## config.mk

```make
export PLATFORM = asap7
export DESIGN_NAME = log_encoder_seq_flat
export DESIGN_NICKNAME = d
export VERILOG_FILES = /design/src/rtl/log_encoder_seq_if.sv /design/src/rtl/log_encoder_seq.sv /design/src/flat_wrapper.sv
export SDC_FILE = /design/constraint.sdc
export NUM_CORES = 1
export LEC_CHECK = 0
export BUFFER_PORTS_ARGS = -buffer_cell BUFx2_ASAP7_75t_R
export CORE_MARGIN = 1
export CORE_UTILIZATION = 31
export CORNER = TC
export CTS_CLUSTER_DIAMETER = 50
export CTS_CLUSTER_SIZE = 28
export DETAILED_ROUTE_END_ITERATION = 16
export PLACE_DENSITY = 0.52
export REMOVE_ABC_BUFFERS = 1
export SLEW_MARGIN = 5
export SYNTH_ARGS = -nofsm -noshare
export SYNTH_HDL_FRONTEND = slang
export SYNTH_SLANG_ARGS = --single-unit
```

## constraint.sdc

```tcl
# times in ps, capacitances in fF
create_clock -name clk -period 805 [get_ports clk]
set_clock_uncertainty 20 [all_clocks]
set_input_delay 241.5 -clock clk [delete_from_list [all_inputs] [get_ports clk]]
set_output_delay 241.5 -clock clk [all_outputs]
set_load 1 [all_outputs]
```

## src/rtl/log_encoder_seq_if.sv

```systemverilog
// log_encoder_seq_if: operand-in / log-fields-out handshake bundle for the log encoder
interface log_encoder_seq_if #(
  parameter int WIDTH = 16
);
  localparam int KW = $clog2(WIDTH);
  logic             in_valid;
  logic             in_ready;
  logic [WIDTH-1:0] in_data;
  logic             out_valid;
  logic             out_ready;
  logic [KW-1:0]    out_k;
  logic [WIDTH-2:0] out_frac;
  logic             out_zero;
  modport master (
    output in_valid, in_data, out_ready,
    input  in_ready, out_valid, out_k, out_frac, out_zero
  );
  modport slave (
    input  in_valid, in_data, out_ready,
    output in_ready, out_valid, out_k, out_frac, out_zero
  );
endinterface

```

## src/rtl/log_encoder_seq.sv

```systemverilog
// log_encoder_seq: binary-search leading-one normaliser producing characteristic k and fraction
module log_encoder_seq #(
  parameter int WIDTH = 16
) (
  input logic             clk,
  input logic             rst,
  log_encoder_seq_if.slave bus
);
  localparam int KW = $clog2(WIDTH);
  localparam logic [1:0] IDLE = 2'd0;
  localparam logic [1:0] NORM = 2'd1;
  localparam logic [1:0] DONE = 2'd2;
  logic [1:0]       state;
  logic [WIDTH-1:0] r, r_nx;
  logic [KW-1:0]    k, k_nx, step, sh;
  logic             top_zero;
  assign bus.in_ready = state == IDLE;
  // one search stage: shift the operand up by the stage size when its top slice is empty
  always_comb begin
    sh = KW'(WIDTH >> (32'(step) + 1));
    top_zero = (r >> (WIDTH - 32'(sh))) == '0;
    r_nx = top_zero ? r << sh : r;
    k_nx = top_zero ? k - sh : k;
  end
  // handshake FSM: accept operand, run KW stages, hold result until taken
  always_ff @(posedge clk) begin
    if (rst) begin
      state         <= IDLE;
      r             <= '0;
      k             <= '0;
      step          <= '0;
      bus.out_valid <= 1'b0;
      bus.out_k     <= '0;
      bus.out_frac  <= '0;
      bus.out_zero  <= 1'b0;
    end else begin
      case (state)
        IDLE: if (bus.in_valid) begin
          r             <= bus.in_data;
          k             <= KW'(WIDTH - 1);
          step          <= '0;
          bus.out_zero  <= bus.in_data == '0;
          bus.out_valid <= 1'b0;
          state         <= NORM;
        end
        NORM: begin
          r    <= r_nx;
          k    <= k_nx;
          step <= step + 1'b1;
          if (step == KW'(KW - 1)) begin
            bus.out_k     <= k_nx;
            bus.out_frac  <= r_nx[WIDTH-2:0];
            bus.out_valid <= 1'b1;
            state         <= DONE;
          end
        end
        DONE: if (bus.out_ready) begin
          bus.out_valid <= 1'b0;
          state         <= IDLE;
        end
        default: state <= IDLE;
      endcase
    end
  end
endmodule

```

## src/flat_wrapper.sv

```systemverilog
// flat-port wrapper written by rule: the top's interface ports become plain ports
module log_encoder_seq_flat 
#(
  parameter int WIDTH = 16
)
  (clk, rst, bus_in_valid, bus_in_data, bus_out_ready, bus_in_ready, bus_out_valid, bus_out_k, bus_out_frac, bus_out_zero);
  log_encoder_seq_if #(.WIDTH(WIDTH)) bus_i ();
  input logic clk;
  input logic rst;
  input wire logic [$bits(bus_i.in_valid)-1:0] bus_in_valid;
  input wire logic [$bits(bus_i.in_data)-1:0] bus_in_data;
  input wire logic [$bits(bus_i.out_ready)-1:0] bus_out_ready;
  output wire logic [$bits(bus_i.in_ready)-1:0] bus_in_ready;
  output wire logic [$bits(bus_i.out_valid)-1:0] bus_out_valid;
  output wire logic [$bits(bus_i.out_k)-1:0] bus_out_k;
  output wire logic [$bits(bus_i.out_frac)-1:0] bus_out_frac;
  output wire logic [$bits(bus_i.out_zero)-1:0] bus_out_zero;
  assign bus_i.in_valid = bus_in_valid;
  assign bus_i.in_data = bus_in_data;
  assign bus_i.out_ready = bus_out_ready;
  assign bus_in_ready = bus_i.in_ready;
  assign bus_out_valid = bus_i.out_valid;
  assign bus_out_k = bus_i.out_k;
  assign bus_out_frac = bus_i.out_frac;
  assign bus_out_zero = bus_i.out_zero;
  log_encoder_seq #(.WIDTH(WIDTH)) u_core (.clk(clk), .rst(rst), .bus(bus_i));
endmodule
```

==> flow_summary.ini, run 1 <==
[clock_tree]
cts-root-buf = BUFx4
numCtsBuffers = 5
cts_resized = 0
htree_levels = 2
clkTransAtPathRegs_ps = 28
hold_buffers = 0
clock_latency_ps = 61
cts_tree = built
cts.sinks = 47
clock_path_buffers = 2
cts_setup_buffers = 0

[timing]
hold_viol_final = 0
post-route-min-period_ps = 522
rsz0062_at_grt = no
final.setup.tns_ps = 0
fmax_ghz = 1.91
fin_crit_sh_pct = 64.9
slew_viol_final = 0
setup_viol_count_final = 0
relSlewSlack_pct = 43.3
worstMarginPinSlew_ps = 182

[worst_setup_path]
required_ps = 836
critical_path_class = flop to flop
crit_path_max_fanout = 23
worstSetupStartpointType = flop
cp-end-kind = flop
crit_arrival_ps = 553

[finish]
layout.nets = 454
fill_cells = 800
multi_input_area_sq_um = 31.6
final_cell_mix = DFFHQNx1 (47), INVx1 (44), BUFx2 (42), OA21x2 (36)
n_antenna_cell = 0
regArea_sq_um = 13.7
layout.cells.most_common = DFFHQNx1
area_growth_pct = 6.56
design_area_sq_um = 54.0
final_layout_size_suffix_gt1_share_pct = 35.1

[floorplan]
dieArea_sq_um = 219
die_w_um = 14.8
start_util_pct = 31.3
coreArea_sq_um = 162
die_y_um = 14.8
fp-row-count = 47
io_pins = 42

[grt]
grt_overflow = 0
grt.total_usage_pct = 7.94
grt_pass1_vias = 3704
grt_start_max_net_pins = 28
grt_pass1_wl_mm = 2.11

[drt]
via_count = 4136
drt-total-wl_mm = 1.39
drt_iter0_markers = 114
ant_nets = 0
firstDrtPassIters = 4
drc = 0
post_drt_wl_per_cell_um = 2.63
viasPerCell = 7.85

[power]
swShare_pct = 34.5
sequentialPowerShare_pct = 45.3
internal_power_mw = 0.118
switching_power_mw = 0.0623
clkPwrFrac_pct = 22.6
leakage_nw = 46.1
vdd_drop_max_mv = 0.798
power_density_mw_per_mm2 = 3340
combPwrFrac_pct = 32.2

[synth]
synth_area_sq_um = 50.7
synthTopCellsByArea = DFFHQNx1 (27%), OA211x2 (7.4%), OA21x2 (7.2%)
ys_seq_area_share_pct = 27.0
synth_top_cell_area_share_pct = 27.0
synth.largest_area_cell = DFFHQNx1
syn_area_per_cell_sq_um = 0.120
yosysWarnings = 1
synth_cell_types = 35
synth-seq-cells = 47
synthCells = 424

[job]
cap_violations = 0

[placement]
port_buffers = 41
gp_congestion = 0.577
dp_hpwl_um = 980
placed_area_sq_um = 53.2

[worst_hold_path]
hp-class = flop to flop

[status]
status = completed
flip-flops by register name, indices dropped and copies added, names as in the netlist:
register              flops
u_core.step               4
u_core.bus.out_frac      15
u_core.bus.out_valid      1
u_core.state              2
u_core.bus.out_zero       1
u_core.bus.out_k          4
u_core.k                  4
u_core.r                 16
cell usage after synthesis, drive strengths merged:
master / number
AND2: 18
AND3: 13
AND4: 2
AND5: 6
AO21: 32
AO211: 2
AO22: 1
AO221: 11
AO32: 5
AOI21: 15
AOI211: 7
AOI221: 5
BUF: 42
DFFHQN: 47
FA: 2
INV: 45
NAND2: 22
NAND3: 1
NOR2: 12
OA21: 36
OA211: 32
OA31: 3
OAI21: 15
OAI22: 3
OR2: 6
OR3: 26
OR4: 10
OR5: 3
XNOR2: 2
cells by family after synthesis:
| family | count (synthesis) | share of synthesized area (%) |
|---|---|---|
| xor+xnor | 2 | 0.633 |
| compound gates | 167 | 39.1 |
| flops | 47 | 27.0 |
| buf+inv | 87 | 10.6 |
| simple gates | 119 | 21.8 |
| fa+ha+maj | 2 | 0.806 |
power groups by stage:
| stage | clock (mW) | sequential, mW | combinational [mW] |
|---|---|---|---|
| final | 0.0407 | 0.0816 | 0.0581 |
| after global routing | 0.0435 | 0.0821 | 0.0606 |
| after CTS | 0.0414 | 0.0816 | 0.0578 |
| after detailed placement | 0 | 0.0845 | 0.0576 |
| after global placement | 0 | 0.0845 | 0.0576 |
| after floorplan | 0 | 0.0830 | 0.0469 |
area by class of cell:
type,count,area share (%)
inverter,45,3.67
tap,94,5.08
sequential,47,25.4
timing repair buffer,43,5.86
multi-input combinational,290,58.5
clock buffer,8,1.51
per-stage QoR:
stage | hold WS, ps | std cells | total power, mW | setup WS (ps) | utilization, %
after global placement | 38.9 | 519 | 0.142 | 299 | 32.9
after global routing | 39.7 | 527 | 0.186 | 265 | 33.4
after detailed placement | 38.4 | 519 | 0.142 | 290 | 32.9
after CTS | 38.5 | 527 | 0.181 | 291 | 33.4
final | 38.0 | 527 | 0.180 | 283 | 33.4
after floorplan | 35.8 | 382 | 0.130 | 347 | -
path summary, 6_finish.rpt:
path                               start                     end  slack (ps)  cells past startpoint
setup / recovery          u_core.step[0]     u_core.bus.out_k[3]         283                      8
hold / removal    u_core.bus.out_frac[2]  u_core.bus.out_frac[2]          38                      1
setup reg to reg          u_core.step[0]     u_core.bus.out_k[3]         283                      8
hold reg to reg   u_core.bus.out_frac[2]  u_core.bus.out_frac[2]          38                      1
critical path, stage by stage, from the launching register on:
cell	delay (ps)
DFFHQNx1	126
INVx1	114
NAND2x1	62
INVx1	42
FAx1	37
NAND2x1	12
OA211x2	43
XNOR2x2	31
OA21x2	20
per-layer routing:
metal	vias to the layer above	share of wire (%)	wire length [um]	track usage, %
M1	1544	-	-	-
M2	2303	39	548	18.7
M3	251	48	673	15.5
M4	38	9.0	125	2.38
M5	0	2.9	40	2.09
M6	0	0	0	0
M7	-	0	0	0
Note: power is estimated with default switching activity, not from simulation.
==> run 2, diff against run 1 <==
--- a/config.mk
+++ b/config.mk
@@ -12,7 +12,7 @@
 export CTS_CLUSTER_DIAMETER = 50
 export CTS_CLUSTER_SIZE = 28
 export DETAILED_ROUTE_END_ITERATION = 16
-export PLACE_DENSITY = 0.52
+export PLACE_DENSITY = 0.53
 export REMOVE_ABC_BUFFERS = 1
 export SLEW_MARGIN = 5
 export SYNTH_ARGS = -nofsm -noshare
==> constraint.sdc (replaced) <==
# times in ps, capacitances in fF
create_clock -name clk -period 476 [get_ports clk]
set_clock_uncertainty 20 [all_clocks]
set_input_delay 142.8 -clock clk [delete_from_list [all_inputs] [get_ports clk]]
set_output_delay 142.8 -clock clk [all_outputs]
set_load 1 [all_outputs]
==> run 2 against run 1 <==
Effect of this change:
- critical path depth down 2
- via count grew 0.53%
- final cell count grew 1.5%
- hold slack improved by 1.5 ps
- maximum frequency is 28% higher
- non-clock buffer count up 8
- cell area grew 1.9%
- clock power grew 110%
- sequential share of layout area decreased by 0.48 points
- utilization up 0.64 points
- critical path type unchanged
- largest power group unchanged
==> flow_summary.ini, run 2 (synthesis results as in run 1) <==
[finish]
multi_input_area_sq_um = 31.6
area_growth_pct = 8.60
layout.nets = 462
regArea_sq_um = 13.7
largest_reg_flops = 16
final_layout_size_suffix_gt1_share_pct = 36.3
n_antenna_cell = 0
layout.cells.most_common = DFFHQNx1
final_cell_mix = DFFHQNx1 (47), INVx1 (44), BUFx2 (41), OA21x2 (36)
largest_register = u_core.r
top_regs = u_core.r: 16 flops, u_core.bus.out_frac: 15 flops
fill_cells = 787

[timing]
relSlewSlack_pct = 52.9
setup_viol_count_final = 0
slew_viol_final = 0
hold-worst-slack_ps = 39.5
fmax_ghz = 2.46
post-route-min-period_ps = 407
hold_viol_final = 0
fin_ws_ps = 69.1
final.setup.tns_ps = 0
fin_crit_sh_pct = 85.5
rsz0062_at_grt = no
worstMarginPinSlew_ps = 151

[power]
internal_power_mw = 0.214
combPwrFrac_pct = 31.6
swShare_pct = 33.6
sequentialPowerShare_pct = 42.3
leakage_nw = 47.9
vdd_drop_max_mv = 1.66
switching_power_mw = 0.108
power_density_mw_per_mm2 = 5860
clkPwrFrac_pct = 26.1

[drt]
wl_m4_um = 105
firstDrtPassIters = 4
drt_iter0_markers = 100
drt-total-wl_mm = 1.38
dr_wl_m3_um = 686
post_drt_wl_per_cell_um = 2.57
ant_nets = 0
wl_m2_um = 543
viasPerCell = 7.77
via_count = 4158
drc = 0

[clock_tree]
numCtsBuffers = 5
hold_buffers = 0
cts-root-buf = BUFx4
cts.sinks = 47
clock_path_buffers = 2
cts_resized = 0
clock_latency_ps = 61
cts_tree = built
htree_levels = 2
cts_setup_buffers = 0
clkTransAtPathRegs_ps = 30

[worst_setup_path]
r2r_cells = 6
cp-end-kind = flop
endpoint = u_core.r[2]
crit_chain = AND3x1 -> NAND2x1 -> INVx1 -> AO21x1 -> OR3x1 -> AND5x1
worstSetupStartpointType = flop
crit_path_max_fanout = 11
crit_arrival_ps = 434
r2r_end = u_core.r[2]
slowest_delay_ps = 85
reg2reg_slack_ps = 69
critical_path_class = flop to flop
cp_slowest_cell = DFFHQNx1
worstReg2RegStart = u_core.step[3]
required_ps = 504
startpoint = u_core.step[3]

[floorplan]
fp-row-count = 47
die_w_um = 14.8
dieArea_sq_um = 219
coreArea_sq_um = 162
start_util_pct = 31.3
io_pins = 42
die_y_um = 14.8

[grt]
grt_overflow = 0
m4_usage_pct = 2.10
grt.total_usage_pct = 7.74
grt_util_m3_pct = 15.8
grt_start_max_net_pins = 27
grt_pass1_vias = 3707
grt_pass1_wl_mm = 2.06
gr-usage-m2_pct = 17.6
busiest_layer = M2

[worst_hold_path]
hp-class = flop to flop

[placement]
port_buffers = 41
gp_congestion = 0.578
dp_hpwl_um = 990
post-place-ws_ps = 76.4

[status]
status = completed

[job]
cap_violations = 0
==> run 2: cell count changes in the layout (fill, tap and decap cells not counted) <==
cell	before	now
BUFx2	42	41
BUFx24	0	1
BUFx3	2	9
BUFx4f	2	0
BUFx6f	0	1
INVx3	0	2
==> run 2: routing by layer <==
metal,share of wire [%],vias to the layer above
M4,7.6,39
M5,2.7,4
M6,0.073,2
M3,50,265
M7,0.073,-
M1,-,1560
M2,39,2288
==> run 2: per-stage QoR <==
stage          power, mW  instance area [sq um]  util (%)  instances
4_1_cts            0.323                   55.0      34.0        535
2_1_floorplan      0.220                   47.3         -        382
5_1_grt            0.332                   55.0      34.0        535
6_report           0.322                   55.0      34.0        535
3_3_place_gp       0.242                   53.9      33.4        527
3_5_place_dp       0.242                   53.9      33.4        527
==> run 2: layout make-up <==
cell class | count | area share, %
clock buffer | 6 | 1.72
clock inverter | 2 | 0.265
inverter | 45 | 3.60
multi-input combinational | 290 | 57.4
sequential | 47 | 24.9
tap | 94 | 4.98
timing repair buffer | 51 | 7.13
==> run 2: how the worst min path moves through the flow <==
| stage | start | end | cells past startpoint |
|---|---|---|---|
| after floorplan | u_core.bus.out_frac[2] | u_core.bus.out_frac[2] | 1 |
| after global placement | u_core.bus.out_frac[2] | u_core.bus.out_frac[2] | 1 |
| after detailed placement | u_core.bus.out_frac[2] | u_core.bus.out_frac[2] | 1 |
| after CTS | u_core.bus.out_frac[2] | u_core.bus.out_frac[2] | 1 |
| after global routing | u_core.bus.out_frac[2] | u_core.bus.out_frac[2] | 1 |
| final | u_core.bus.out_frac[2] | u_core.bus.out_frac[2] | 1 |
==> run 2: worst max-delay path, delay by kind of cell (launching register included) <==
kind                   cells  cell delay [ps]
AND/OR/NAND/NOR            4              182
AO/OA/AOI/OAI              1               63
buffers and inverters      1               41
flip-flops                 1               85
==> run 2: power groups by stage <==
stage          sequential (mW)  clock [mW]  combinational [mW]
2_1_floorplan            0.140           0              0.0792
3_3_place_gp             0.141           0               0.101
3_5_place_dp             0.141           0               0.101
4_1_cts                  0.136      0.0850               0.101
5_1_grt                  0.137      0.0890               0.106
6_report                 0.136      0.0843               0.102
==> run 3, diff against run 2 <==
--- a/config.mk
+++ b/config.mk
@@ -5,6 +5,7 @@
 export SDC_FILE = /design/constraint.sdc
 export NUM_CORES = 1
 export LEC_CHECK = 0
+export ABC_AREA = 1
 export BUFFER_PORTS_ARGS = -buffer_cell BUFx2_ASAP7_75t_R
 export CORE_MARGIN = 1
 export CORE_UTILIZATION = 31
==> run 3 against run 2 <==
Effect of this change:
- non-clock buffer count increased by 1
- utilization is 0.98 points higher
- largest cell class unchanged
- wire length shrank 7.1%
- combinational power up 16%
- global-route usage shrank 0.84 points
- maximum frequency fell by 7.8%
==> flow_summary.ini, run 3 <==
[floorplan]
start_util_pct = 31.7
die_y_um = 15.2
fp-row-count = 48
io_pins = 42
dieArea_sq_um = 231
coreArea_sq_um = 171
die_w_um = 15.2

[synth]
synth.most_common_cell = OAI21x1
syn_area_per_cell_sq_um = 0.117
synth-seq-cells = 47
synth.largest_area_cell = DFFHQNx1
synth_area_sq_um = 54.1
ys_seq_area_share_pct = 25.3
synth_top_cell_area_share_pct = 25.3
yosys-top-cells-count = OAI21x1 (77), INVx1 (60), AOI21x1 (54)
synthArstFlopShare_pct = 0
synthTopCellsByArea = DFFHQNx1 (25%), OAI21x1 (17%), AOI21x1 (12%)
synth_top_flop_cell = DFFHQNx1
synthCells = 462
yosysWarnings = 1
synth_cell_types = 28

[drt]
drt-total-wl_mm = 1.28
wl_m2_um = 502
dr_wl_m3_um = 661
drc = 0
wl_m4_um = 71
post_drt_wl_per_cell_um = 2.15
drt_iter0_markers = 39
ant_nets = 0
firstDrtPassIters = 3
viasPerCell = 6.88
via_count = 4086

[clock_tree]
cts_tree = built
clkTransAtPathRegs_ps = 28
clock_path_buffers = 2
clock_latency_ps = 59
cts.sinks = 47
cts-root-buf = BUFx4
cts_resized = 0
htree_levels = 2
numCtsBuffers = 5
cts_setup_buffers = 0
hold_buffers = 0

[worst_setup_path]
required_ps = 509
critPathMostFrequentCell = OAI21x1
cp-end-kind = flop
crit_family = simple AND/OR/NAND/NOR gates
slowest_delay_ps = 82
crit_path_max_fanout = 13
critical_path_class = flop to flop
critPathBufInv = 3
cp_slowest_cell = DFFHQNx1
crit_chain = NOR2x2 -> INVx2 -> NOR2x2 -> NAND2x1 -> INVx1 -> NOR2x1 -> AOI21x1 -> BUFx3 -> OAI21x1 -> OAI21x1 -> OAI21x1 -> AOI21x1
crit_arrival_ps = 474
worstSetupStartpointType = flop

[grt]
grt_start_max_net_pins = 27
grt_overflow = 0
grt_pass1_wl_mm = 2.03
grt.total_usage_pct = 6.90
grt_pass1_vias = 3973

[power]
leakage_nw = 51.2
internal_power_mw = 0.191
sequentialPowerShare_pct = 40.9
power_density_mw_per_mm2 = 5250
swShare_pct = 39.1
vdd_drop_max_mv = 1.69
combPwrFrac_pct = 37.6
switching_power_mw = 0.123
p_total_mw = 0.314
clkPwrFrac_pct = 21.4

[timing]
fin_crit_sh_pct = 92.7
final.setup.tns_ps = 0
setup_viol_count_final = 0
fin_ws_ps = 34.8
hold_viol_final = 0
slew_viol_final = 0
fmax_ghz = 2.27
relSlewSlack_pct = 44.7
worstMarginPinSlew_ps = 177
hold-worst-slack_ps = 46.3
post-route-min-period_ps = 441
rsz0062_at_grt = no

[finish]
design_area_sq_um = 59.8
area_growth_pct = 10.5
final_util_pct = 35.0
layout.nets = 519
n_antenna_cell = 0
layout.cells.most_common = OAI21x1
largest_reg_flops = 16
top_regs = u_core.r: 16 flops, u_core.bus.out_frac: 15 flops
largest_register = u_core.r
final_cell_mix = OAI21x1 (77), INVx1 (60), AOI21x1 (54), OA21x2 (50), DFFHQNx1 (47)
fin_cells = 594
final_layout_size_suffix_gt1_share_pct = 26.5

[job]
cap_violations = 0

[placement]
post-place-ws_ps = 24.3
dp_cells = 586
placed_area_sq_um = 58.9
dp_hpwl_um = 952
port_buffers = 41
gp_congestion = 0.573

[worst_hold_path]
hp-class = flop to flop

[status]
status = completed
[run 3: cell types whose count changed in the layout (fill, tap and decap cells not counted), sizes merged, moves of 13 or more]
cell	previous run	this run
OAI21	15	77
AOI21	15	54
NOR2	12	46
OA211	32	2
OR3	26	2
NAND2	22	39
INV	47	63
OA21	36	50
AND2	18	5
[run 3: layer usage]
layer,share of wire [%],track usage (%),vias to the layer above
M3,52,15.0,172
M7,0,0,-
M4,5.6,0.876,33
M5,3.3,1.89,0
M2,39,15.4,2270
M1,-,-,1611
M6,0,0,0
[run 3: cell families after synthesis]
family / synth area share (%)
AOI/OAI and AO/OA: 42.3
and+or+nand+nor: 22.2
buffers and inverters: 8.79
xor gates and xnor gates: 0.593
adders and majority gates: 0.755
DFF: 25.3
[run 3: final cells by class]
type                       instances  area [sq um]
fill                             891           111
tap                               96          2.80
clock buffer                       8         0.816
sequential                        47          13.7
inverter                          63          2.83
multi-input combinational        328          35.7
timing repair buffer              52          3.95
[run 3: power groups by stage]
stage	Clock, mW	Sequential, mW	Combinational (mW)
after floorplan	0	0.133	0.0975
after global placement	0	0.134	0.118
after detailed placement	0	0.133	0.119
after CTS	0.0693	0.129	0.119
after global routing	0.0720	0.129	0.124
final	0.0673	0.129	0.118
[run 3: path summary, 6_finish.rpt]
kind | start | to | slack, ps | depth (start not counted)
worst max-delay path | u_core.step[1] | u_core.r[13] | 35 | 12
worst max register to register | u_core.step[1] | u_core.r[13] | 35 | 12
worst min-delay path | u_core.bus.out_frac[1] | u_core.bus.out_frac[1] | 46 | 2
worst min register to register | u_core.bus.out_frac[1] | u_core.bus.out_frac[1] | 46 | 2
[run 3: tightest hold or removal path, delay by kind of cell, from the launching register on]
kind	cells	cell delay, ps
compound gates	2	29
flops	1	54
